This run uses the IHP SG13G2 PDK with a modified .lib file. The gates' delay, capacitance and power values were changed, so the results differ from those of the original IHP SG13G2. The other PDK files (.lef, .gds, wire RC) are unchanged.

===== src/rtl/lcd_pkg.sv =====
// Shared definitions for the HD44780-style LCD responder.
// Holds the instruction prefix masks and opcodes, DDRAM geometry, the line
// boundary addresses, the controller state enum, and helpers for mapping the
// address counter to a physical DDRAM index and for stepping it with wrap.
package lcd_pkg;

  localparam logic [7:0] SPACE       = 8'h20;
  localparam int         DDRAM_DEPTH = 80;
  localparam logic [6:0] DDRAM_LIMIT = 7'd80;
  localparam logic [6:0] LAST_IDX    = 7'd79;

  // Address-counter line boundaries
  localparam logic [6:0] LINE1_END       = 7'h27;
  localparam logic [6:0] LINE2_START     = 7'h40;
  localparam logic [6:0] LINE2_END       = 7'h67;
  localparam logic [6:0] ONE_LINE_END    = 7'h4F;
  localparam logic [6:0] LINE2_PHYS_BASE = 7'd40;

  // Instruction decode: (data & mask) == op, tested from the highest bit down
  localparam logic [7:0] MSK_SET_DDRAM = 8'h80, OP_SET_DDRAM = 8'h80;
  localparam logic [7:0] MSK_SET_CGRAM = 8'hC0, OP_SET_CGRAM = 8'h40;
  localparam logic [7:0] MSK_FUNC_SET  = 8'hE0, OP_FUNC_SET  = 8'h20;
  localparam logic [7:0] MSK_SHIFT     = 8'hF0, OP_SHIFT     = 8'h10;
  localparam logic [7:0] MSK_DISP_CTRL = 8'hF8, OP_DISP_CTRL = 8'h08;
  localparam logic [7:0] MSK_ENTRY     = 8'hFC, OP_ENTRY     = 8'h04;
  localparam logic [7:0] MSK_HOME      = 8'hFE, OP_HOME      = 8'h02;
  localparam logic [7:0] MSK_CLEAR     = 8'hFF, OP_CLEAR     = 8'h01;

  typedef enum logic [2:0] {
    ST_INIT_FILL,
    ST_IDLE,
    ST_CLR_FILL,
    ST_CLR_WAIT,
    ST_CMD_WAIT
  } lcd_state_e;

  function automatic logic op_match(input logic [7:0] d, input logic [7:0] msk,
                                    input logic [7:0] op);
    return (d & msk) == op;
  endfunction

  // Physical DDRAM index for an address counter value; may exceed 79 for
  // addresses outside the valid ranges, which the RAM treats as unmapped.
  function automatic logic [6:0] phys(input logic [6:0] ac, input logic two_ln);
    logic [6:0] r;
    if (two_ln) begin
      if (ac[6]) r = LINE2_PHYS_BASE + {1'b0, ac[5:0]};
      else       r = {1'b0, ac[5:0]};
    end else begin
      r = ac;
    end
    return r;
  endfunction

  function automatic logic [6:0] ac_step(input logic [6:0] ac, input logic inc,
                                         input logic two_ln);
    logic [6:0] r;
    if (inc) begin
      if (two_ln && ac == LINE1_END)         r = LINE2_START;
      else if (two_ln && ac == LINE2_END)    r = '0;
      else if (!two_ln && ac == ONE_LINE_END) r = '0;
      else                                   r = ac + 7'd1;
    end else begin
      if (ac == '0)                          r = two_ln ? LINE2_END : ONE_LINE_END;
      else if (two_ln && ac == LINE2_START)  r = LINE1_END;
      else                                   r = ac - 7'd1;
    end
    return r;
  endfunction

  function automatic logic addr_valid(input logic [6:0] a, input logic two_ln);
    logic r;
    if (two_ln) r = (a <= LINE1_END) || ((a >= LINE2_START) && (a <= LINE2_END));
    else        r = (a <= ONE_LINE_END);
    return r;
  endfunction

endpackage


===== src/rtl/lcd_ddram.sv =====
// 80x8 display data RAM.
// Ports: clk/rst_n; one synchronous write port (we, waddr, wdata); one
// asynchronous read port (raddr -> rdata) for bus reads; one registered
// inspection port (char_addr -> char_out, 1-cycle latency, reset to 0).
// Indices >= 80 are unmapped: writes are dropped and reads return 0.
// The RAM array itself is never reset.
module lcd_ddram
  import lcd_pkg::*;
(
  input  logic       clk,
  input  logic       rst_n,
  input  logic       we,
  input  logic [6:0] waddr,
  input  logic [7:0] wdata,
  input  logic [6:0] raddr,
  output logic [7:0] rdata,
  input  logic [6:0] char_addr,
  output logic [7:0] char_out
);

  logic [7:0] mem [DDRAM_DEPTH];
  logic [7:0] char_q, char_d;

  always_ff @(posedge clk) begin
    if (we && (waddr < DDRAM_LIMIT)) mem[waddr] <= wdata;
  end

  always_comb begin
    rdata  = (raddr < DDRAM_LIMIT) ? mem[raddr] : 8'h00;
    char_d = (char_addr < DDRAM_LIMIT) ? mem[char_addr] : 8'h00;
  end

  // Read-before-write: a location written this cycle shows its old value here.
  always_ff @(posedge clk or negedge rst_n) begin
    if (!rst_n) char_q <= 8'h00;
    else        char_q <= char_d;
  end

  assign char_out = char_q;

endmodule


===== src/rtl/lcd_hd44780_responder.sv =====
// Controller-side model of an HD44780 character LCD bus.
// Ports: clk, rst (async active-low); bus inputs LCD_E/LCD_RS/LCD_RW/LCD_DATA;
// bus read outputs LCD_DOUT/LCD_DOE; status outputs busy, addr_ctr, disp_on,
// cursor_on, blink_on, two_line, viol (1-cycle pulse); inspection port
// char_addr -> char_out (registered).
//
// state        | meaning
// -------------+-------------------------------------------------------------
// ST_INIT_FILL | after reset: write 0x20 to all 80 locations, one per cycle
// ST_IDLE      | not busy, accepting instructions and data
// ST_CLR_FILL  | Clear Display: 80-cycle 0x20 fill, then AC=0 and ID=1
// ST_CLR_WAIT  | remainder of the Clear Display busy time
// ST_CMD_WAIT  | busy time of any other accepted access
module lcd_hd44780_responder
  import lcd_pkg::*;
#(
  parameter int CLEAR_CYCLES = 1640,
  parameter int CMD_CYCLES   = 40
) (
  input  logic       clk,
  input  logic       rst,
  input  logic       LCD_E,
  input  logic       LCD_RS,
  input  logic       LCD_RW,
  input  logic [7:0] LCD_DATA,
  output logic [7:0] LCD_DOUT,
  output logic       LCD_DOE,
  output logic       busy,
  output logic [6:0] addr_ctr,
  output logic       disp_on,
  output logic       cursor_on,
  output logic       blink_on,
  output logic       two_line,
  output logic       viol,
  input  logic [6:0] char_addr,
  output logic [7:0] char_out
);

  localparam int MAX_CYC = (CLEAR_CYCLES > CMD_CYCLES) ? CLEAR_CYCLES : CMD_CYCLES;
  localparam int CNT_W   = $clog2(MAX_CYC + 1);
  localparam logic [CNT_W-1:0] CLEAR_LOAD = CNT_W'(CLEAR_CYCLES - 1);
  localparam logic [CNT_W-1:0] CMD_LOAD   = CNT_W'(CMD_CYCLES - 1);

  lcd_state_e       state_q, state_d;
  logic [CNT_W-1:0] cnt_q, cnt_d;
  logic [6:0]       fill_idx_q, fill_idx_d;

  logic       e_s1_q, e_s1_d, e_s2_q, e_s2_d, e_prev_q, e_prev_d;
  logic       cap_rs_q, cap_rs_d, cap_rw_q, cap_rw_d;
  logic [7:0] cap_data_q, cap_data_d;

  logic [6:0] ac_q, ac_d;
  logic       id_q, id_d, shift_q, shift_d;
  logic       dl_q, dl_d, font_q, font_d;
  logic       two_line_q, two_line_d;
  logic       disp_q, disp_d, cursor_q, cursor_d, blink_q, blink_d;
  logic       cg_mode_q, cg_mode_d;
  logic       viol_q, viol_d;

  logic       e_fall, is_idle, go_cmd;
  logic [6:0] phys_ac;
  logic       ram_we;
  logic [6:0] ram_waddr;
  logic [7:0] ram_wdata, ram_rdata;

  // DL, F and S are held for completeness but do not affect behaviour.
  logic       unused_cfg;
  assign unused_cfg = ^{dl_q, font_q, shift_q};

  assign e_fall  = e_prev_q & ~e_s2_q;
  assign is_idle = (state_q == ST_IDLE);
  assign phys_ac = phys(ac_q, two_line_q);

  always_comb begin
    e_s1_d     = LCD_E;
    e_s2_d     = e_s1_q;
    e_prev_d   = e_s2_q;
    cap_rs_d   = cap_rs_q;
    cap_rw_d   = cap_rw_q;
    cap_data_d = cap_data_q;
    // Bus fields track the pins while E is high; the last values seen before
    // the falling edge form the transaction.
    if (e_s2_q) begin
      cap_rs_d   = LCD_RS;
      cap_rw_d   = LCD_RW;
      cap_data_d = LCD_DATA;
    end
  end

  always_comb begin
    state_d    = state_q;
    cnt_d      = cnt_q;
    fill_idx_d = fill_idx_q;
    ac_d       = ac_q;
    id_d       = id_q;
    shift_d    = shift_q;
    dl_d       = dl_q;
    font_d     = font_q;
    two_line_d = two_line_q;
    disp_d     = disp_q;
    cursor_d   = cursor_q;
    blink_d    = blink_q;
    cg_mode_d  = cg_mode_q;
    viol_d     = 1'b0;
    go_cmd     = 1'b0;
    ram_we     = 1'b0;
    ram_waddr  = phys_ac;
    ram_wdata  = cap_data_q;

    case (state_q)
      ST_INIT_FILL, ST_CLR_FILL: begin
        ram_we     = 1'b1;
        ram_waddr  = fill_idx_q;
        ram_wdata  = SPACE;
        fill_idx_d = fill_idx_q + 7'd1;
        if (state_q == ST_CLR_FILL) cnt_d = cnt_q - CNT_W'(1);
        if (fill_idx_q == LAST_IDX) begin
          fill_idx_d = '0;
          if (state_q == ST_INIT_FILL) begin
            state_d = ST_IDLE;
          end else begin
            ac_d = '0;
            id_d = 1'b1;
            // CLEAR_CYCLES == 80 leaves no wait phase after the fill.
            if (cnt_q == '0) begin
              state_d = ST_IDLE;
              cnt_d   = '0;
            end else begin
              state_d = ST_CLR_WAIT;
            end
          end
        end
      end
      ST_CLR_WAIT, ST_CMD_WAIT: begin
        if (cnt_q == '0) state_d = ST_IDLE;
        else             cnt_d   = cnt_q - CNT_W'(1);
      end
      default: ;
    endcase

    if (e_fall) begin
      if (cap_rw_q) begin
        // Status reads have no side effects; data reads step AC when idle.
        if (cap_rs_q) begin
          if (is_idle) begin
            ac_d   = ac_step(ac_q, id_q, two_line_q);
            go_cmd = 1'b1;
          end else begin
            viol_d = 1'b1;
          end
        end
      end else if (!is_idle) begin
        viol_d = 1'b1;
      end else if (cap_rs_q) begin
        // Data written while in CG mode is accepted but not stored.
        if (!cg_mode_q) begin
          ram_we = 1'b1;
          ac_d   = ac_step(ac_q, id_q, two_line_q);
        end
        go_cmd = 1'b1;
      end else if (op_match(cap_data_q, MSK_SET_DDRAM, OP_SET_DDRAM)) begin
        cg_mode_d = 1'b0;
        if (addr_valid(cap_data_q[6:0], two_line_q)) begin
          ac_d = cap_data_q[6:0];
        end else begin
          ac_d   = '0;
          viol_d = 1'b1;
        end
        go_cmd = 1'b1;
      end else if (op_match(cap_data_q, MSK_SET_CGRAM, OP_SET_CGRAM)) begin
        cg_mode_d = 1'b1;
        go_cmd    = 1'b1;
      end else if (op_match(cap_data_q, MSK_FUNC_SET, OP_FUNC_SET)) begin
        dl_d       = cap_data_q[4];
        two_line_d = cap_data_q[3];
        font_d     = cap_data_q[2];
        go_cmd     = 1'b1;
      end else if (op_match(cap_data_q, MSK_SHIFT, OP_SHIFT)) begin
        if (!cap_data_q[3]) ac_d = ac_step(ac_q, cap_data_q[2], two_line_q);
        go_cmd = 1'b1;
      end else if (op_match(cap_data_q, MSK_DISP_CTRL, OP_DISP_CTRL)) begin
        disp_d   = cap_data_q[2];
        cursor_d = cap_data_q[1];
        blink_d  = cap_data_q[0];
        go_cmd   = 1'b1;
      end else if (op_match(cap_data_q, MSK_ENTRY, OP_ENTRY)) begin
        id_d    = cap_data_q[1];
        shift_d = cap_data_q[0];
        go_cmd  = 1'b1;
      end else if (op_match(cap_data_q, MSK_HOME, OP_HOME)) begin
        ac_d   = '0;
        go_cmd = 1'b1;
      end else if (op_match(cap_data_q, MSK_CLEAR, OP_CLEAR)) begin
        state_d    = ST_CLR_FILL;
        fill_idx_d = '0;
        cnt_d      = CLEAR_LOAD;
      end
    end

    if (go_cmd) begin
      state_d = ST_CMD_WAIT;
      cnt_d   = CMD_LOAD;
    end
  end

  always_ff @(posedge clk or negedge rst) begin
    if (!rst) begin
      state_q    <= ST_INIT_FILL;
      cnt_q      <= '0;
      fill_idx_q <= '0;
      e_s1_q     <= 1'b0;
      e_s2_q     <= 1'b0;
      e_prev_q   <= 1'b0;
      cap_rs_q   <= 1'b0;
      cap_rw_q   <= 1'b0;
      cap_data_q <= 8'h00;
      ac_q       <= '0;
      id_q       <= 1'b1;
      shift_q    <= 1'b0;
      dl_q       <= 1'b0;
      font_q     <= 1'b0;
      two_line_q <= 1'b0;
      disp_q     <= 1'b0;
      cursor_q   <= 1'b0;
      blink_q    <= 1'b0;
      cg_mode_q  <= 1'b0;
      viol_q     <= 1'b0;
    end else begin
      state_q    <= state_d;
      cnt_q      <= cnt_d;
      fill_idx_q <= fill_idx_d;
      e_s1_q     <= e_s1_d;
      e_s2_q     <= e_s2_d;
      e_prev_q   <= e_prev_d;
      cap_rs_q   <= cap_rs_d;
      cap_rw_q   <= cap_rw_d;
      cap_data_q <= cap_data_d;
      ac_q       <= ac_d;
      id_q       <= id_d;
      shift_q    <= shift_d;
      dl_q       <= dl_d;
      font_q     <= font_d;
      two_line_q <= two_line_d;
      disp_q     <= disp_d;
      cursor_q   <= cursor_d;
      blink_q    <= blink_d;
      cg_mode_q  <= cg_mode_d;
      viol_q     <= viol_d;
    end
  end

  lcd_ddram u_ddram (
    .clk       (clk),
    .rst_n     (rst),
    .we        (ram_we),
    .waddr     (ram_waddr),
    .wdata     (ram_wdata),
    .raddr     (phys_ac),
    .rdata     (ram_rdata),
    .char_addr (char_addr),
    .char_out  (char_out)
  );

  assign busy      = ~is_idle;
  assign addr_ctr  = ac_q;
  assign disp_on   = disp_q;
  assign cursor_on = cursor_q;
  assign blink_on  = blink_q;
  assign two_line  = two_line_q;
  assign viol      = viol_q;
  assign LCD_DOE   = e_s2_q & cap_rw_q;
  assign LCD_DOUT  = LCD_DOE ? (cap_rs_q ? ram_rdata : {busy, ac_q}) : 8'h00;

endmodule

===== config.mk =====
export PLATFORM = ihp-sg13g2
export DESIGN_NAME = lcd_hd44780_responder
export DESIGN_NICKNAME = d
export VERILOG_FILES = /design/src/rtl/lcd_pkg.sv /design/src/rtl/lcd_ddram.sv /design/src/rtl/lcd_hd44780_responder.sv
export SDC_FILE = /design/constraint.sdc
export NUM_CORES = 1
export LEC_CHECK = 0
export BUFFER_PORTS_ARGS = -buffer_cell sg13g2_buf_1
export CAP_MARGIN = 5
export CORE_ASPECT_RATIO = 0.6
export CORE_MARGIN = 18
export CORE_UTILIZATION = 55
export CTS_CLUSTER_SIZE = 6
export DETAILED_ROUTE_END_ITERATION = 8
export GPL_ROUTABILITY_DRIVEN = 1
export LIB_FILES = /design/modified/sg13g2_stdcell_typ_1p20V_25C.lib
export PLACE_DENSITY = 0.77
export SYNTH_ARGS = -nofsm -noshare
export SYNTH_HDL_FRONTEND = slang
export SYNTH_HIERARCHICAL = 1
export SYNTH_SLANG_ARGS = --single-unit

===== constraint.sdc =====
create_clock -name clk -period 4.6 [get_ports clk]
set_clock_uncertainty 0.15 [all_clocks]
set_input_delay 0.92 -clock clk [delete_from_list [all_inputs] [get_ports clk]]
set_output_delay 0.92 -clock clk [all_outputs]
set_load 0.01 [all_outputs]

===== ihp-sg13g2_excerpts/config.mk =====
# Some lines of ihp-sg13g2/config.mk
# The design's config.mk overrides what is set with ?=.
export DONT_USE_CELLS += \
sg13g2_lgcp_1 \
sg13g2_sighold \
sg13g2_slgcp_1 \
sg13g2_dfrbp_2
export IO_PLACER_V ?= Metal2
export IO_PLACER_H ?= Metal3
export CORE_MARGIN ?= 17.5
export PLACE_DENSITY ?= 0.65
export MIN_ROUTING_LAYER    ?= Metal2
export MAX_ROUTING_LAYER    ?= Metal5

===== ihp-sg13g2_excerpts/tech.lef =====
# Some lines of ihp-sg13g2/lef/sg13g2_tech.lef
LAYER Metal1
  TYPE ROUTING ;
  DIRECTION HORIZONTAL ;
  PITCH 0.42 ;
  WIDTH 0.16 ;
END Metal1
LAYER Metal2
  TYPE ROUTING ;
  DIRECTION VERTICAL ;
  PITCH 0.48 ;
  WIDTH 0.20 ;
END Metal2
LAYER Metal3
  TYPE ROUTING ;
  DIRECTION HORIZONTAL ;
  PITCH 0.42 ;
  WIDTH 0.20 ;
END Metal3
LAYER Metal4
  TYPE ROUTING ;
  DIRECTION VERTICAL ;
  PITCH 0.48 ;
  WIDTH 0.20 ;
END Metal4
LAYER Metal5
  TYPE ROUTING ;
  DIRECTION HORIZONTAL ;
  PITCH 0.42 ;
  WIDTH 0.20 ;
END Metal5
# Some lines of ihp-sg13g2/lef/sg13g2_stdcell.lef
SITE CoreSite
  CLASS CORE ;
  SIZE 0.48 BY 3.78 ;
END CoreSite

===== ihp-sg13g2_excerpts/setRC.tcl =====
# Some lines of ihp-sg13g2/setRC.tcl
# kohm/um and pF/um, for estimates until the routed wires are extracted.
set_layer_rc -layer Metal2 -resistance 2.53519E-03 -capacitance 1.69121E-04
set_layer_rc -layer Metal3 -resistance 1.54329E-03 -capacitance 1.82832E-04
set_layer_rc -layer Metal4 -resistance 6.31424E-04 -capacitance 1.66454E-04
set_layer_rc -layer Metal5 -resistance 6.84051E-04 -capacitance 8.57431E-05
set_wire_rc -signal -resistance 2.07259E-03 -capacitance 1.73072E-04
set_wire_rc -clock -resistance 2.48603E-03 -capacitance 1.44812E-04

===== ihp-sg13g2_excerpts/modified/cells.lib =====
/* modified .lib: these are not the original PDK's values */
/* Excerpt of the modified library that the flow read. Cells: for some kinds of gate, the type with
   the most instances after synthesis (run 1). Some cells of the worst setup path after layout (run
   1) are included. Delay tables are given for some arcs of that path, cut to the rows and columns
   near its slews and loads. Where several tables fit an arc's edges, the slowest sets its delay;
   tables that set no delay on this path are left out. The other tables are samples, cut to their
   first index points. Everything else is left out. */
/* /design/modified/sg13g2_stdcell_typ_1p20V_25C.lib (modified) */
library (sg13g2_stdcell_typ_1p20V_25C) {
  delay_model : table_lookup;
  capacitive_load_unit (1,pf);
  leakage_power_unit : "1pW";
  time_unit : "1ns";
  voltage_unit : "1V";
  nom_voltage : 1.2;
  power_lut_template (POWER_7x7ds1) {
    variable_1 : input_transition_time;
    variable_2 : total_output_net_capacitance;
  }
  lu_table_template (TIMING_DELAY_7x7ds1) {
    variable_1 : input_net_transition;
    variable_2 : total_output_net_capacitance;
  }
  power_lut_template (passive_POWER_7x1ds1) {
    variable_1 : input_transition_time;
  }
  cell (sg13g2_a21oi_1) {
    area : 9.072;
    cell_leakage_power : 155.689;
    pin (Y) {
      direction : "output";
      function : "!((A1*A2)+B1)";
      max_capacitance : 0.3;
      internal_power () {
        related_pin : "B1";
        rise_power (POWER_7x7ds1) {
          index_1 ("0.0186, 0.0966, 0.174");
          index_2 ("0.001, 0.0234, 0.039");
          values ( \
            "0.00227092, 0.00272402, 0.00268222", \
            "0.00221073, 0.00247201, 0.00252065", \
            "0.00236667, 0.00239449, 0.00245475" \
          );
        }
      }
    }
    pin (A1) {
      direction : "input";
      capacitance : 0.00310434;
      rise_capacitance : 0.0030755;
      fall_capacitance : 0.00313318;
    }
    pin (A2) {
      direction : "input";
      capacitance : 0.00314097;
      rise_capacitance : 0.00318869;
      fall_capacitance : 0.00309325;
    }
    pin (B1) {
      direction : "input";
      capacitance : 0.00296464;
      rise_capacitance : 0.00303726;
      fall_capacitance : 0.00289202;
    }
  }
  cell (sg13g2_a22oi_1) {
    area : 10.8486;
    pin (Y) {
      direction : "output";
      function : "!((A1*A2)+(B1*B2))";
      max_capacitance : 0.3;
      timing () {
        related_pin : "B1";
        timing_sense : negative_unate;
        timing_type : combinational;
        when : "(A1 * !A2)";
        cell_rise (TIMING_DELAY_7x7ds1) {
          index_1 ("0.0966, 0.174, 0.3294");
          index_2 ("0.0234, 0.039");
          values ( \
            "0.378381, 0.530388", \
            "0.436185, 0.589418", \
            "0.53947, 0.705449" \
          );
        }
      }
    }
    pin (A1) {
      direction : "input";
      capacitance : 0.00319672;
      rise_capacitance : 0.00317299;
      fall_capacitance : 0.00322045;
    }
    pin (A2) {
      direction : "input";
      capacitance : 0.00318856;
      rise_capacitance : 0.00324147;
      fall_capacitance : 0.00313566;
    }
    pin (B1) {
      direction : "input";
      capacitance : 0.00312901;
      rise_capacitance : 0.0032703;
      fall_capacitance : 0.00298772;
    }
    pin (B2) {
      direction : "input";
      capacitance : 0.00310585;
      rise_capacitance : 0.00317115;
      fall_capacitance : 0.00304056;
    }
  }
  cell (sg13g2_and2_1) {
    area : 9.072;
    cell_leakage_power : 264.211;
    pin (X) {
      direction : "output";
      function : "(A*B)";
      max_capacitance : 0.3;
      timing () {
        related_pin : "A";
        timing_sense : positive_unate;
        timing_type : combinational;
        cell_rise (TIMING_DELAY_7x7ds1) {
          index_1 ("0.0186, 0.0966, 0.174");
          index_2 ("0.001, 0.0234, 0.039");
          values ( \
            "0.110717, 0.225587, 0.298571", \
            "0.164474, 0.280969, 0.353826", \
            "0.19975, 0.317626, 0.39086" \
          );
        }
      }
    }
    pin (A) {
      direction : "input";
      capacitance : 0.00320363;
      rise_capacitance : 0.00320591;
      fall_capacitance : 0.00320133;
    }
    pin (B) {
      direction : "input";
      capacitance : 0.00319551;
      rise_capacitance : 0.00326277;
      fall_capacitance : 0.00312825;
    }
  }
  cell (sg13g2_buf_1) {
    area : 7.2576;
    cell_leakage_power : 142.309;
    pin (X) {
      direction : "output";
      function : "A";
      max_capacitance : 0.3;
    }
    pin (A) {
      direction : "input";
      capacitance : 0.0026029;
      rise_capacitance : 0.00263664;
      fall_capacitance : 0.00256916;
    }
  }
  cell (sg13g2_buf_2) {
    area : 9.072;
    pin (X) {
      direction : "output";
      function : "A";
      max_capacitance : 0.6;
      timing () {
        related_pin : "A";
        timing_sense : positive_unate;
        timing_type : combinational;
        cell_rise (TIMING_DELAY_7x7ds1) {
          index_1 ("0.0966, 0.174");
          index_2 ("0.001, 0.0468");
          values ( \
            "0.148678, 0.26191", \
            "0.187195, 0.302782" \
          );
        }
      }
    }
    pin (A) {
      direction : "input";
      capacitance : 0.00301215;
      rise_capacitance : 0.00306245;
      fall_capacitance : 0.00296185;
    }
  }
  cell (sg13g2_dfrbpq_1) {
    area : 48.9888;
    cell_leakage_power : 1153.77;
    pin (Q) {
      direction : "output";
      function : "IQ";
      max_capacitance : 0.3;
    }
    pin (CLK) {
      direction : "input";
      capacitance : 0.00396064;
      rise_capacitance : 0.00424617;
      fall_capacitance : 0.00362752;
      internal_power () {
        rise_power (passive_POWER_7x1ds1) {
          index_1 ("0.0186, 0.0966, 0.174");
          values ( \
            "0.0138085, 0.0133256, 0.0133586" \
          );
        }
      }
    }
    pin (D) {
      direction : "input";
      capacitance : 0.00203006;
      rise_capacitance : 0.00201563;
      fall_capacitance : 0.0020445;
    }
    pin (RESET_B) {
      direction : "input";
      capacitance : 0.00727392;
      rise_capacitance : 0.00728812;
      fall_capacitance : 0.00726208;
    }
    ff (IQ,IQN) {
      clear : "RESET_B'";
      clocked_on : "CLK";
      next_state : "D";
    }
  }
  cell (sg13g2_dfrbpq_2) {
    area : 50.8032;
    pin (Q) {
      direction : "output";
      function : "IQ";
      max_capacitance : 0.6;
      timing () {
        related_pin : "CLK";
        timing_sense : non_unate;
        timing_type : rising_edge;
        cell_rise (TIMING_DELAY_7x7ds1) {
          index_1 ("0.0186, 0.0966");
          index_2 ("0.001, 0.0468, 0.078");
          values ( \
            "0.184227, 0.26317, 0.311084", \
            "0.225531, 0.304464, 0.352342" \
          );
        }
      }
    }
    pin (CLK) {
      direction : "input";
      capacitance : 0.00397406;
      rise_capacitance : 0.00426007;
      fall_capacitance : 0.00364037;
    }
    pin (D) {
      direction : "input";
      capacitance : 0.00203529;
      rise_capacitance : 0.00202106;
      fall_capacitance : 0.00204953;
    }
    pin (RESET_B) {
      direction : "input";
      capacitance : 0.00733693;
      rise_capacitance : 0.00735174;
      fall_capacitance : 0.00732459;
    }
    ff (IQ,IQN) {
      clear : "RESET_B'";
      clocked_on : "CLK";
      next_state : "D";
    }
  }
  cell (sg13g2_inv_1) {
    area : 5.4432;
    cell_leakage_power : 92.6147;
    pin (Y) {
      direction : "output";
      function : "!(A)";
      max_capacitance : 0.3;
      timing () {
        related_pin : "A";
        timing_sense : negative_unate;
        timing_type : combinational;
        cell_rise (TIMING_DELAY_7x7ds1) {
          index_1 ("0.0186, 0.0966");
          index_2 ("0.001, 0.0234");
          values ( \
            "0.0329035, 0.135835", \
            "0.0637334, 0.203806" \
          );
        }
      }
    }
    pin (A) {
      direction : "input";
      capacitance : 0.00298215;
      rise_capacitance : 0.00303597;
      fall_capacitance : 0.00292834;
    }
  }
  cell (sg13g2_mux2_1) {
    area : 18.144;
    cell_leakage_power : 347.338;
    pin (X) {
      direction : "output";
      function : "(!S*A0)+(S*A1)";
      max_capacitance : 0.3;
      timing () {
        related_pin : "A0";
        timing_sense : positive_unate;
        timing_type : combinational;
        cell_rise (TIMING_DELAY_7x7ds1) {
          index_1 ("0.0186, 0.0966, 0.174");
          index_2 ("0.001, 0.0234, 0.039");
          values ( \
            "0.0894269, 0.169364, 0.21961", \
            "0.129626, 0.209939, 0.260294", \
            "0.156981, 0.238305, 0.288822" \
          );
        }
      }
      internal_power () {
        related_pin : "S";
        rise_power (POWER_7x7ds1) {
          index_1 ("0.0186, 0.0966, 0.174");
          index_2 ("0.001, 0.0234");
          values ( \
            "0.00662604, 0.00690388", \
            "0.00655936, 0.00682311", \
            "0.00653659, 0.00674865" \
          );
        }
      }
    }
    pin (A0) {
      direction : "input";
      capacitance : 0.00289177;
      rise_capacitance : 0.00293593;
      fall_capacitance : 0.0028476;
    }
    pin (A1) {
      direction : "input";
      capacitance : 0.00299999;
      rise_capacitance : 0.00304398;
      fall_capacitance : 0.00295601;
    }
    pin (S) {
      direction : "input";
      capacitance : 0.00525232;
      rise_capacitance : 0.00530045;
      fall_capacitance : 0.00520419;
    }
  }
  cell (sg13g2_nand2_1) {
    area : 7.2576;
    cell_leakage_power : 125.931;
    pin (Y) {
      direction : "output";
      function : "!(A*B)";
      max_capacitance : 0.3;
      timing () {
        related_pin : "B";
        timing_sense : negative_unate;
        timing_type : combinational;
        cell_fall (TIMING_DELAY_7x7ds1) {
          index_1 ("0.174, 0.3294, 0.6408");
          index_2 ("0.001, 0.0234, 0.039");
          values ( \
            "0.0932037, 0.247412, 0.332643", \
            "0.11634, 0.311958, 0.407854", \
            "0.147073, 0.412392, 0.530518" \
          );
        }
      }
    }
    pin (A) {
      direction : "input";
      capacitance : 0.00369399;
      rise_capacitance : 0.00374738;
      fall_capacitance : 0.0036406;
    }
    pin (B) {
      direction : "input";
      capacitance : 0.00381199;
      rise_capacitance : 0.00396292;
      fall_capacitance : 0.00366106;
    }
  }
  cell (sg13g2_nor2_1) {
    area : 7.2576;
    cell_leakage_power : 191.553;
    pin (Y) {
      direction : "output";
      function : "!(A+B)";
      max_capacitance : 0.3;
    }
    pin (A) {
      direction : "input";
      capacitance : 0.00386166;
      rise_capacitance : 0.00382547;
      fall_capacitance : 0.00389786;
    }
    pin (B) {
      direction : "input";
      capacitance : 0.00370721;
      rise_capacitance : 0.00380082;
      fall_capacitance : 0.00361358;
    }
  }
  cell (sg13g2_nor3_2) {
    area : 16.3296;
    pin (Y) {
      direction : "output";
      function : "!(A+B+C)";
      max_capacitance : 0.6;
      timing () {
        related_pin : "C";
        timing_sense : negative_unate;
        timing_type : combinational;
        cell_fall (TIMING_DELAY_7x7ds1) {
          index_1 ("0.174, 0.3294");
          index_2 ("0.001, 0.0468, 0.078");
          values ( \
            "0.0968153, 0.278031, 0.356206", \
            "0.12054, 0.370498, 0.470434" \
          );
        }
      }
    }
    pin (A) {
      direction : "input";
      capacitance : 0.00731481;
      rise_capacitance : 0.00723127;
      fall_capacitance : 0.00739835;
    }
    pin (B) {
      direction : "input";
      capacitance : 0.00730479;
      rise_capacitance : 0.00730269;
      fall_capacitance : 0.00730687;
    }
    pin (C) {
      direction : "input";
      capacitance : 0.00707625;
      rise_capacitance : 0.0072938;
      fall_capacitance : 0.00685869;
    }
  }
  cell (sg13g2_o21ai_1) {
    area : 9.072;
    cell_leakage_power : 183.628;
    pin (Y) {
      direction : "output";
      function : "!((A1+A2)*B1)";
      max_capacitance : 0.3;
      timing () {
        related_pin : "A1";
        timing_sense : negative_unate;
        timing_type : combinational;
        cell_rise (TIMING_DELAY_7x7ds1) {
          index_1 ("0.0186, 0.0966, 0.174");
          index_2 ("0.001, 0.0234, 0.039");
          values ( \
            "0.0721888, 0.241517, 0.357463", \
            "0.102976, 0.276515, 0.392766", \
            "0.122995, 0.306466, 0.423143" \
          );
        }
      }
    }
    pin (A1) {
      direction : "input";
      capacitance : 0.00475389;
      rise_capacitance : 0.00488449;
      fall_capacitance : 0.00462328;
    }
    pin (A2) {
      direction : "input";
      capacitance : 0.00471025;
      rise_capacitance : 0.00497383;
      fall_capacitance : 0.00444666;
    }
    pin (B1) {
      direction : "input";
      capacitance : 0.00452558;
      rise_capacitance : 0.00465246;
      fall_capacitance : 0.00439869;
    }
  }
  cell (sg13g2_or2_1) {
    area : 9.072;
    cell_leakage_power : 197.619;
    pin (X) {
      direction : "output";
      function : "(A+B)";
      max_capacitance : 0.3;
      timing () {
        related_pin : "A";
        timing_sense : positive_unate;
        timing_type : combinational;
        cell_rise (TIMING_DELAY_7x7ds1) {
          index_1 ("0.0186, 0.0966");
          index_2 ("0.001, 0.0234");
          values ( \
            "0.0986417, 0.214097", \
            "0.163678, 0.280049" \
          );
        }
      }
    }
    pin (A) {
      direction : "input";
      capacitance : 0.00241938;
      rise_capacitance : 0.00241011;
      fall_capacitance : 0.00242863;
    }
    pin (B) {
      direction : "input";
      capacitance : 0.00225118;
      rise_capacitance : 0.00230198;
      fall_capacitance : 0.00220036;
    }
  }
  cell (sg13g2_tiehi) {
    area : 7.2576;
    cell_leakage_power : 104.519;
    pin (L_HI) {
      direction : "output";
      function : "1";
    }
  }
  cell (sg13g2_xnor2_1) {
    area : 14.5152;
    cell_leakage_power : 471.336;
    pin (Y) {
      direction : "output";
      function : "!(A^B)";
      max_capacitance : 0.3;
      timing () {
        related_pin : "A";
        timing_sense : non_unate;
        timing_type : combinational;
        cell_rise (TIMING_DELAY_7x7ds1) {
          index_1 ("0.0186, 0.0966");
          index_2 ("0.001, 0.0234, 0.039");
          values ( \
            "0.0603797, 0.206921, 0.306745", \
            "0.090951, 0.242627, 0.342856" \
          );
        }
      }
    }
    pin (A) {
      direction : "input";
      capacitance : 0.00556557;
      rise_capacitance : 0.00559843;
      fall_capacitance : 0.00553271;
    }
    pin (B) {
      direction : "input";
      capacitance : 0.00503743;
      rise_capacitance : 0.00505851;
      fall_capacitance : 0.00501634;
    }
  }
}

Results with the modified .lib:
### The excerpt's cells in the synthesized netlist (run 1)

Instances and area:

| cell type | count | total area (µm²) |
|---|---|---|
| mux2_1 | 719 | 13045.5 |
| dfrbpq_1 | 696 | 34096.2 |
| nor2_1 | 119 | 863.7 |
| buf_1 | 103 | 747.5 |
| nand2_1 | 102 | 740.3 |
| a21oi_1 | 96 | 870.9 |
| o21ai_1 | 88 | 798.3 |
| buf_2 | 71 | 644.1 |
| a22oi_1 | 49 | 531.6 |
| or2_1 | 38 | 344.7 |
| and2_1 | 33 | 299.4 |
| inv_1 | 24 | 130.6 |
| xnor2_1 | 9 | 130.6 |
| nor3_2 | 4 | 65.3 |
| tiehi | 1 | 7.3 |
| other types (26) | 814 | 19167.3 |
| all cells | 2966 | 72483.4 |

### Slew, load and delay along the final worst setup path (run 1)

Extracted parasitics: loads include the wires, and delays are computed at the effective capacitance, not at the whole load.

| start of the path | value |
|---|---|
| path type | register to output |
| clock arrival at the launching flip-flop | 0.7140 ns |

Arc by arc:

| cell type | pins | edge in and out | input wire delay (ns) | input transition (ns) | fanout | output load (pF) | cell delay (ns) |
|---|---|---|---|---|---|---|---|
| dfrbpq_2 | CLK to Q | rise to rise | 0.0000 | 0.0396 | 4 | 0.0200 | 0.2280 |
| nand2_2 | B to Y | rise to fall | 0.0001 | 0.0581 | 2 | 0.0187 | 0.1091 |
| xnor2_1 | A to Y | fall to rise | 0.0003 | 0.0881 | 1 | 0.0118 | 0.1601 |
| buf_8 | A to X | rise to rise | 0.0001 | 0.1405 | 7 | 0.1018 | 0.2328 |
| buf_16 | A to X | rise to rise | 0.0036 | 0.1046 | 4 | 0.0441 | 0.1665 |
| nand2_2 | B to Y | rise to fall | 0.0009 | 0.0450 | 2 | 0.0277 | 0.1286 |
| nor2_2 | B to Y | fall to rise | 0.0007 | 0.1279 | 4 | 0.0332 | 0.3112 |
| a221oi_1 | B1 to Y | rise to fall | 0.0014 | 0.2848 | 1 | 0.0070 | 0.2621 |
| a21oi_2 | B1 to Y | fall to rise | 0.0001 | 0.2152 | 1 | 0.0338 | 0.3563 |
| nor3_2 | C to Y | rise to fall | 0.0014 | 0.3141 | 1 | 0.0119 | 0.1762 |
| a22oi_1 | B1 to Y | fall to rise | 0.0002 | 0.1307 | 1 | 0.0289 | 0.4568 |
| nand2_1 | B to Y | rise to fall | 0.0013 | 0.4578 | 1 | 0.0091 | 0.2104 |
| a21oi_2 | A1 to Y | fall to rise | 0.0001 | 0.1445 | 1 | 0.0036 | 0.1413 |
| buf_2 | A to X | rise to rise | 0.0000 | 0.1232 | 1 | 0.0122 | 0.1899 |

| end of the path | value |
|---|---|
| data arrival time | 3.8537 ns |
| data required time | 3.5300 ns |
| setup slack | -0.3237 ns |

Results with the modified .lib:
==> out/results.ini, run 1 <==
[yosys]
synth_top_area_share_pct=47.04
yosys-top-cells-count=mux2_1 (719), dfrbpq_1 (696), mux4_1 (325)
ys_ff_latch=696
synth_seq_area_share_pct=47.04
syn_area_mm2=0.07249
synth_area_leaders=dfrbpq_1 (47%), mux2_1 (18%), mux4_1 (17%)
yosys.cell_count.top_type=mux2_1
synth_cell_types=41
postSynthCellCount=2966
avgSynthCellArea_um2=24.44
synth_warnings=4
yosysTopAreaCell=dfrbpq_1
ys.flop_type=dfrbpq_1

[min_path]
min_delay_path_depth=0
hold_start=e_s1_q$_DFF_PN0_
holdPathEnd=e_prev_d$_DFF_PN0_
min_path_type=reg2reg

[sta]
hold_viol=0
relSlewSlack_pct=42.39
tightestPinTransition_ns=1.445
period_needed_ns=4.924
layout_setup_ws_ns=-0.3237
rsz0062_at_grt=true
maxSlewViolCount=0
drv_fanout=1
setup_viol=8
max_clock_freq_mhz=203.1
period_share_pct=107.0

[clocking]
cts_buffers=165
root_buffer=buf_16
clock_sinks=696
cts_hold_buf=0
cts_tree=done
clk_pin_slew_worst_paths_ns=0.04
clk_latency_ns=0.73
cts_buffer_depth=4
htree_levels=5

[setup_path]
slowest_stage=a22oi_1
criticalPathCategory=reg2out
cp.arrival_ns=3.85
required_ns=3.53
rr_startpoint=e_prev_q$_DFF_PN0_
rrSetupSlack_ns=0.20
crit_path_end_kind=output port
worstSetupPathDepth=13
startpoint_type=register
crit_buf_inv=3
r2r_cells=9
slowest_delay_ns=0.46
crit_fanout=7
r2r_end=u_ddram/mem[6][0]$_DFFE_PP_
crit_family=compound AO/OA/AOI/OAI gates
path_cells=nand2_2, xnor2_1, buf_8, buf_16, nand2_2, nor2_2, a221oi_1, a21oi_2, nor3_2, a22oi_1, nand2_1, a21oi_2, buf_2

[routing]
wl_metal2_um=76750
route.metal4.wl_um=6930
routedWlPerCell_um=44.28
vias_per_cell=6.984
ant_nets=0
drc=0
via_count=27944
metal3_length_um=90940
routed_wl_um=177200
first_pass_iters=5
first_iter_violations=1801

[pwr]
ir_worst_vdd_mv=26.82
p_leak_nw=6127
powerDensity_mw_per_mm2=217.7

[die]
die-area_mm2=0.1601
tap_cells=0
fp.dieW_um=504.7
core_area_mm2=0.1309
initial_core_util_pct=55.37
placementRows=74
die_h_um=317.2
boundaryPins=50

[placement]
gp_congestion=0.5718
dpl.hpwl_um=129900
placed_area_mm2=0.07748
placed_cells=3796
io_buffers=49

[final_layout]
layout-drive-gt1-share_pct=13.27
antenna_cells=0
layout.nets=4011
synthToLayoutAreaGrowth_pct=19.51
stdcell_count=4001
fin_area_mm2=0.08663
fillers=5496

[global_routing]
grt_pass1_wl_um=251400
grt_max_degree=17
grt_pass1_vias=29245
grt_remaining_overflow=0
antenna_found_initial=0
grt_usage_pct=13.90

[status]
violations=max-fanout violations, negative setup slack
status=complete, but fails checks

[flow_run]
cap_violations=0

area by class of cell:
cell class	count	area [µm²]	area share (%)
multi-input combinational	1903	33700	38.91
sequential	696	34110	39.37
clock buffer	177	8029	9.268
tie	640	4645	5.362
inverter	32	214.1	0.2471
timing repair buffer	553	5928	6.843
cell families after synthesis:
| family | Yosys count | synth area share, % |
|---|---|---|
| and+or+nand+nor | 584 | 7.279 |
| buffers and inverters | 366 | 6.736 |
| muxes | 1044 | 35.08 |
| DFF | 696 | 47.04 |
| xor gates and xnor gates | 13 | 0.2603 |
| other | 1 | 0.01001 |
| AOI/OAI and AO/OA | 262 | 3.592 |
power breakdown:
part	switching [W]	total, W	internal, W
clock network	0.00275	0.00827	0.00552
registers	0.0000107	0.0101	0.0101
logic	0.000269	0.000438	0.000169
total	0.00303	0.0189	0.0158
registers in the layout (all words and copies together) (netlist names), 3 cells and up:
register	count
addr_ctr	7
cap_data_q	8
cnt_q	11
fill_idx_q	7
state_q	3
u_ddram/char_out	8
u_ddram/mem	640
worst max path at each step:
stage | from | endpoint | slack (ns)
4_1_cts | addr_ctr[6]$_DFF_PN0_ | LCD_DOUT[6] | -0.28
5_1_grt | addr_ctr[6]$_DFF_PN0_ | LCD_DOUT[6] | -0.49
3_3_place_gp | addr_ctr[6]$_DFF_PN0_ | LCD_DOUT[1] | -0.05
3_5_place_dp | addr_ctr[2]$_DFF_PN0_ | LCD_DOUT[1] | -0.53
2_1_floorplan | addr_ctr[3]$_DFF_PN0_ | LCD_DOUT[5] | 0.59
6_report | addr_ctr[6]$_DFF_PN0_ | LCD_DOUT[6] | -0.32
what timing repair did:
| item | CTS | global route |
|---|---|---|
| gates resized for setup | 116 | 3 |
| endpoints found under the hold margin | 0 | 0 |
| endpoints found under the setup margin | 8 | 18 |
| cloned | 0 | 0 |
| pin swaps | 44 | 26 |
| setup buffers | 29 | 4 |
cells in the final DEF (no fill, tap or decap), types with 33 or more instances in the layout:
master    synthesis  final
mux2_1          719    718
dfrbpq_1        696    689
tiehi             1    640
mux4_1          325    325
buf_1           103    312
buf_16           10    191
buf_2            71    139
nor2_1          119    114
nand2_1         102     99
o21ai_1          88     88
a21oi_1          96     79
nand2b_1         62     62
buf_8            72     54
a22oi_1          49     49
nor2_2           37     42
or2_1            38     37
nand3_1          36     36
buf_4            78     34
nor2b_1          35     33
metrics by stage:
stage / util, % / hold WS, ns / worst slack, ns / setup TNS, ns / power, W
2_1_floorplan: - / 0.05481 / 0.5916 / 0 / 0.01061
3_3_place_gp: 59.18 / 0.06096 / -0.05173 / -0.09681 / 0.01069
3_5_place_dp: 59.19 / 0.06067 / -0.5347 / -1.028 / 0.01069
4_1_cts: 66.12 / 0.05402 / -0.2812 / -1.699 / 0.01879
5_1_grt: 66.17 / 0.03518 / -0.4905 / -3.485 / 0.01910
6_report: 66.17 / 0.07196 / -0.3237 / -1.692 / 0.01886
routing by layer:
metal | part of all wire [%] | GRT usage, %
Metal2 | 43 | 28.43
Metal4 | 3.9 | 0.4376
Metal3 | 51 | 26.15
Metal5 | 1.4 | 0.6187
(Power assumes the default switching activity.)
==> inputs of run 2 (changes only) <==
Settings changed: BUFFER_PORTS_ARGS -buffer_cell sg13g2_buf_1 to -buffer_cell sg13g2_buf_4.
Results with the modified .lib:
==> run 2 against run 1 <==
The flow still finishes with violations (max-fanout violations, negative setup slack). Sequential power is essentially flat. Via count shrank 2.0%. Wire length shrank 0.61%.
==> out/results.ini, run 2 (synthesis results as in run 1) <==
[routing]
via_count=27394
routed_wl_um=176100
first_pass_iters=5
first_iter_violations=1894
routedWlPerCell_um=44.20
ant_nets=0
vias_per_cell=6.876
drc=0

[setup_path]
rrSetupSlack_ns=0.19
setup.worst_path.start=two_line$_DFFE_PN0P_
criticalPathCategory=reg2out
required_ns=3.53
crit_fanout=6
r2r_cells=10
cp.arrival_ns=3.68
rr_startpoint=e_prev_q$_DFF_PN0_
crit_path_end_kind=output port
startpoint_type=register
r2r_end=u_ddram/mem[47][7]$_DFFE_PP_

[die]
core_area_mm2=0.1309
boundaryPins=50
fp.dieW_um=504.7
placementRows=74
tap_cells=0
initial_core_util_pct=55.37
die-area_mm2=0.1601
die_h_um=317.2

[clocking]
cts_tree=done
clk_pin_slew_worst_paths_ns=0.04
cts_buffer_depth=4
clock_sinks=696
cts_buffers=165
clk_latency_ns=0.73
htree_levels=5
root_buffer=buf_16
cts_hold_buf=0

[pwr]
powerDensity_mw_per_mm2=217.7
p_switching_w=0.003022
pwr-share-clk_pct=43.9
switching_share_pct=16.02
p_leak_nw=6106
p_int_w=0.01583
power.total_w=0.01886
seqPwrFrac_pct=53.8
ir_worst_vdd_mv=3.165
p_comb_share_pct=2.3

[global_routing]
grt_pass1_vias=28976
grt_pass1_wl_um=249600
grt_remaining_overflow=0
grt_max_degree=17
antenna_found_initial=0
grt_usage_pct=13.84

[status]
violations=max-fanout violations, negative setup slack
status=complete, but fails checks

[min_path]
min_delay_path_depth=0
holdPathEnd=e_prev_d$_DFF_PN0_
hold_start=e_s1_q$_DFF_PN0_
min_path_type=reg2reg

[final_layout]
layout_commonest_cell=mux2_1
antenna_cells=0
largest_reg_flops=640
regMostFlops=u_ddram/mem
layout-drive-gt1-share_pct=13.30
synthToLayoutAreaGrowth_pct=19.53
fin_area_mm2=0.08664
top_regs=u_ddram/mem x640, cnt_q x11
layout.nets=3994
stdcell_count=3984
fillers=5560
final_cell_mix=mux2_1 (717), dfrbpq_1 (689), tiehi (640)

[placement]
placed_cells=3766
gp_congestion=0.5714
dpl.hpwl_um=131700
pre_cts_ws_ns=-0.2525
placed_area_mm2=0.07729
io_buffers=49

[sta]
max_clock_freq_mhz=210.4
setup_viol=8
rsz0062_at_grt=true
tightestPinTransition_ns=1.416
hold_viol=0
hold_slack_ns=0.06728
drv_fanout=1
relSlewSlack_pct=43.52
period_needed_ns=4.753
period_share_pct=103.3
layout_setup_ws_ns=-0.1530
maxSlewViolCount=0

[flow_run]
cap_violations=0

-- run 2: worst max-delay path by stage --
| stage | endpoint | slack, ns | cells past startpoint |
|---|---|---|---|
| global route | LCD_DOUT[2] | -0.38 | 13 |
| global placement | LCD_DOUT[1] | -0.28 | 13 |
| CTS | LCD_DOUT[6] | -0.21 | 13 |
| floorplan | LCD_DOUT[5] | 0.59 | 14 |
| detailed placement | LCD_DOUT[1] | -0.25 | 13 |
| finish | LCD_DOUT[2] | -0.15 | 13 |
-- run 2: area by class of cell --
class                           instances  area, µm²  area share, %
Inverter                               32      230.4         0.2660
Clock buffer                          177       8029          9.267
Multi-Input combinational cell       1903      33730          38.94
Timing Repair Buffer                  536       5893          6.802
Tie cell                              640       4645          5.361
Sequential cell                       696      34110          39.37
-- run 2: metrics by stage --
step                      utilization (%)  setup TNS, ns
after floorplan                         -              0
after global placement              59.04        -0.2826
after detailed placement            59.04        -0.2525
after CTS                           65.98         -1.225
after global routing                66.18         -2.795
final                               66.18        -0.8105
-- run 2: worst max-delay path: stages (launching register included) --
cell	delay [ns]
dfrbpq_2	0.23
buf_8	0.13
nand3_1	0.10
xnor2_1	0.32
buf_8	0.28
buf_8	0.15
buf_8	0.12
nor3_2	0.07
nor3_2	0.21
a22oi_1	0.28
a22oi_1	0.51
nand2_1	0.19
a21oi_2	0.19
buf_8	0.20
-- run 2: metal layers --
layer,vias to the layer above,part of all wire [%],wire length (µm),track usage [%]
Metal2,13001,41,73020,26.72
Metal5,-,0.87,1540,0.3491
Metal1,13317,-,-,-
Metal3,995,54,94460,27.37
Metal4,81,4.0,7082,0.7147
-- run 2: power groups by stage --
| stage | clock [W] | sequential (W) | combinational [W] |
|---|---|---|---|
| floorplan | 0 | 0.0103 | 0.000343 |
| global placement | 0 | 0.0103 | 0.000417 |
| detailed placement | 0 | 0.0103 | 0.000418 |
| CTS | 0.00823 | 0.0101 | 0.000421 |
| global route | 0.00850 | 0.0101 | 0.000463 |
| finish | 0.00827 | 0.0101 | 0.000440 |
-- run 2: repair_timing --
| action | in CTS | in global routing |
|---|---|---|
| gates cloned | 0 | 0 |
| endpoints found under the setup margin | 8 | 23 |
| pin swaps | 47 | 47 |
| gates resized for setup | 117 | 40 |
| setup buffers | 35 | 9 |
==> inputs of run 3 (changes only) <==
Settings changed: ABC_AREA set to 1, SLEW_MARGIN set to 25.
Results with the modified .lib:
==> run 3 against run 2 <==
The run still ends with max-fanout violations, negative setup slack unresolved. Wire length grew 25%. Clock power grew 0.5%. Area after synthesis is 13% higher. Utilization is 0.48 points higher. Die area increased by 12%. Via count up 68%. Final cell count grew 86%. Clock-buffer cell count stayed put. Power increased by 2.4%. Sequential power is essentially flat. Global-route usage rose by 1.6 points. Fmax is 0.62% lower. Critical path type unchanged. Largest cell class is now multi-input combinational cells. Largest power group unchanged.
==> out/results.ini, run 3 <==
[status]
status=complete, but fails checks
violations=max-fanout violations, negative setup slack

[flow_run]
cap_violations=0

[routing]
route.metal4.wl_um=17960
drc=0
routedWlPerCell_um=29.83
metal3_length_um=109500
routed_wl_um=220800
vias_per_cell=6.202
via_count=45911
wl_metal2_um=89760
ant_nets=0
first_pass_iters=5
first_iter_violations=3873

[die]
core_area_mm2=0.1468
tap_cells=0
initial_core_util_pct=55.82
fp.dieW_um=534.2
die-area_mm2=0.1789
die_h_um=334.9
boundaryPins=50
placementRows=78

[pwr]
p_int_w=0.01592
switching_share_pct=17.54
p_switching_w=0.003388
ir_worst_vdd_mv=7.938
pwr-share-clk_pct=43.0
seqPwrFrac_pct=52.6
p_comb_share_pct=4.4
power.total_w=0.01931
p_leak_nw=6496
powerDensity_mw_per_mm2=197.4

[sta]
period_share_pct=104.0
max_clock_freq_mhz=209.1
relSlewSlack_pct=57.57
period_needed_ns=4.783
tightestPinTransition_ns=1.064
rsz0062_at_grt=true
hold_slack_ns=0.08533
hold_viol=0
maxSlewViolCount=0
layout_setup_ws_ns=-0.1825
setup_viol=6
drv_fanout=1

[yosys]
synth_comb_area_leader=simple AND/OR/NAND/NOR gates
yosys.cell_count.top_type=nand2_1
yosysTopAreaCell=dfrbpq_1
avgSynthCellArea_um2=13.28
synth_cell_types=33
ys_ff_latch=696
syn_area_mm2=0.08192
synth_xor_area_share_pct=0.3898
synth-compound-area-share_pct=10.59
synth_seq_area_share_pct=41.62
ys.flop_type=dfrbpq_1
synth_area_leaders=dfrbpq_1 (42%), nand2_1 (18%), nand3_1 (11%)
synth_warnings=4
synth_simple_gate_area_share_pct=32.70
postSynthCellCount=6168
synth_top_area_share_pct=41.62
synthMuxAreaShare_pct=0.2436
yosys-top-cells-count=nand2_1 (2077), nand3_1 (1010), o21ai_1 (919)

[setup_path]
cp.arrival_ns=3.71
setup.worst_path.start=addr_ctr[2]$_DFF_PN0_
startpoint_type=register
critical_path.endpoint=LCD_DOUT[6]
rrSetupSlack_ns=0.23
criticalPathCategory=reg2out
crit_path_end_kind=output port
crit_fanout=7
required_ns=3.53
r2r_end=u_ddram/mem[75][3]$_DFFE_PP_
r2r_cells=25
rr_startpoint=two_line$_DFFE_PN0P_

[final_layout]
fillers=7201
synthToLayoutAreaGrowth_pct=19.44
layout-drive-gt1-share_pct=11.10
stdcell_count=7403
top_regs=u_ddram/mem x640, cnt_q x11
layout.nets=7413
antenna_cells=0
regMostFlops=u_ddram/mem
fin_area_mm2=0.09784
largest_reg_flops=640
final_cell_mix=nand2_1 (2031), nand3_1 (1010), o21ai_1 (919)
layout_commonest_cell=nand2_1

[placement]
pre_cts_ws_ns=-0.03136
placed_cells=7187
gp_congestion=0.5727
placed_area_mm2=0.08720
dpl.hpwl_um=168600
io_buffers=49

[global_routing]
grt_remaining_overflow=0
grt_usage_pct=15.41
grt_max_degree=17
grt_pass1_wl_um=323600
grt_pass1_vias=44122
antenna_found_initial=1

[clocking]
htree_levels=5
clock_sinks=696
cts_hold_buf=0
cts_tree=done
clk_latency_ns=0.76
cts_buffers=165
root_buffer=buf_16
clk_pin_slew_worst_paths_ns=0.04
cts_buffer_depth=4

[min_path]
min_path_type=reg2reg

-- run 3: repair_timing --
item,CTS,global route
resized for setup,272,116
pin swaps,54,66
endpoints found under the setup margin,8,484
setup buffers,24,20
-- run 3: layout make-up --
class	count	area, µm²	share of cell area, %
clock buffer	177	8029	8.206
inverter	569	3257	3.329
multi-input combinational	4346	36180	36.97
sequential	696	34110	34.86
tie	640	4645	4.747
timing repair buffer	975	11630	11.89
-- run 3: per-stage QoR --
step	util [%]	setup TNS, ns
4_1_cts	66.08	-0.5317
5_1_grt	66.67	-2.397
3_5_place_dp	59.42	-0.03644
3_3_place_gp	59.41	0
2_1_floorplan	-	0
6_report	66.67	-0.4476
-- run 3: worst max-delay path, cell delays in order (launching register included) --
cell	delay [ns]
dfrbpq_2	0.28
inv_8	0.14
buf_8	0.20
buf_2	0.18
nand2_1	0.07
nand3_1	0.16
nand3_1	0.13
nand3_1	0.39
nand3_1	0.17
nand3_1	0.18
buf_4	0.22
nand2b_1	0.10
nand2_2	0.11
inv_1	0.09
o21ai_1	0.08
a21o_1	0.24
inv_2	0.08
buf_8	0.13
-- run 3: power by group through the flow --
stage	Sequential, W	Combinational, W	Clock [W]
after global routing	0.0102	0.000895	0.00855
after global placement	0.0103	0.000716	0
after CTS	0.0102	0.000778	0.00829
after detailed placement	0.0103	0.000730	0
final	0.0102	0.000846	0.00831
after floorplan	0.0103	0.000544	0
-- run 3: worst min-delay path by stage --
stage / startpoint / to / slack [ns] / cells past startpoint
after floorplan: e_s1_q$_DFF_PN0_ / e_prev_d$_DFF_PN0_ / 0.05 / 0
after global placement: e_s1_q$_DFF_PN0_ / e_prev_d$_DFF_PN0_ / 0.06 / 0
after detailed placement: e_s1_q$_DFF_PN0_ / e_prev_d$_DFF_PN0_ / 0.07 / 0
after CTS: LCD_E / e_s1_q$_DFF_PN0_ / 0.05 / 1
after global routing: LCD_E / e_s1_q$_DFF_PN0_ / 0.03 / 1
final: e_s1_q$_DFF_PN0_ / e_prev_d$_DFF_PN0_ / 0.09 / 0
-- run 3: logic make-up (layout without fill, tap and decap cells) --
| group | Yosys count | count (layout) |
|---|---|---|
| other cells | 1 | 640 |
| flops | 696 | 696 |
| compound gates | 946 | 946 |
| xor+xnor | 22 | 22 |
| simple gates | 3367 | 3367 |
| mux | 11 | 11 |
| buf+inv | 1125 | 1721 |
-- run 3: routing by layer --
metal | track usage, % | part of all wire [%] | vias up
Metal5 | 0.6004 | 1.6 | -
Metal4 | 0.9033 | 8.1 | 194
Metal3 | 28.22 | 50 | 2853
Metal2 | 32.23 | 41 | 20790
Metal1 | - | - | 22074
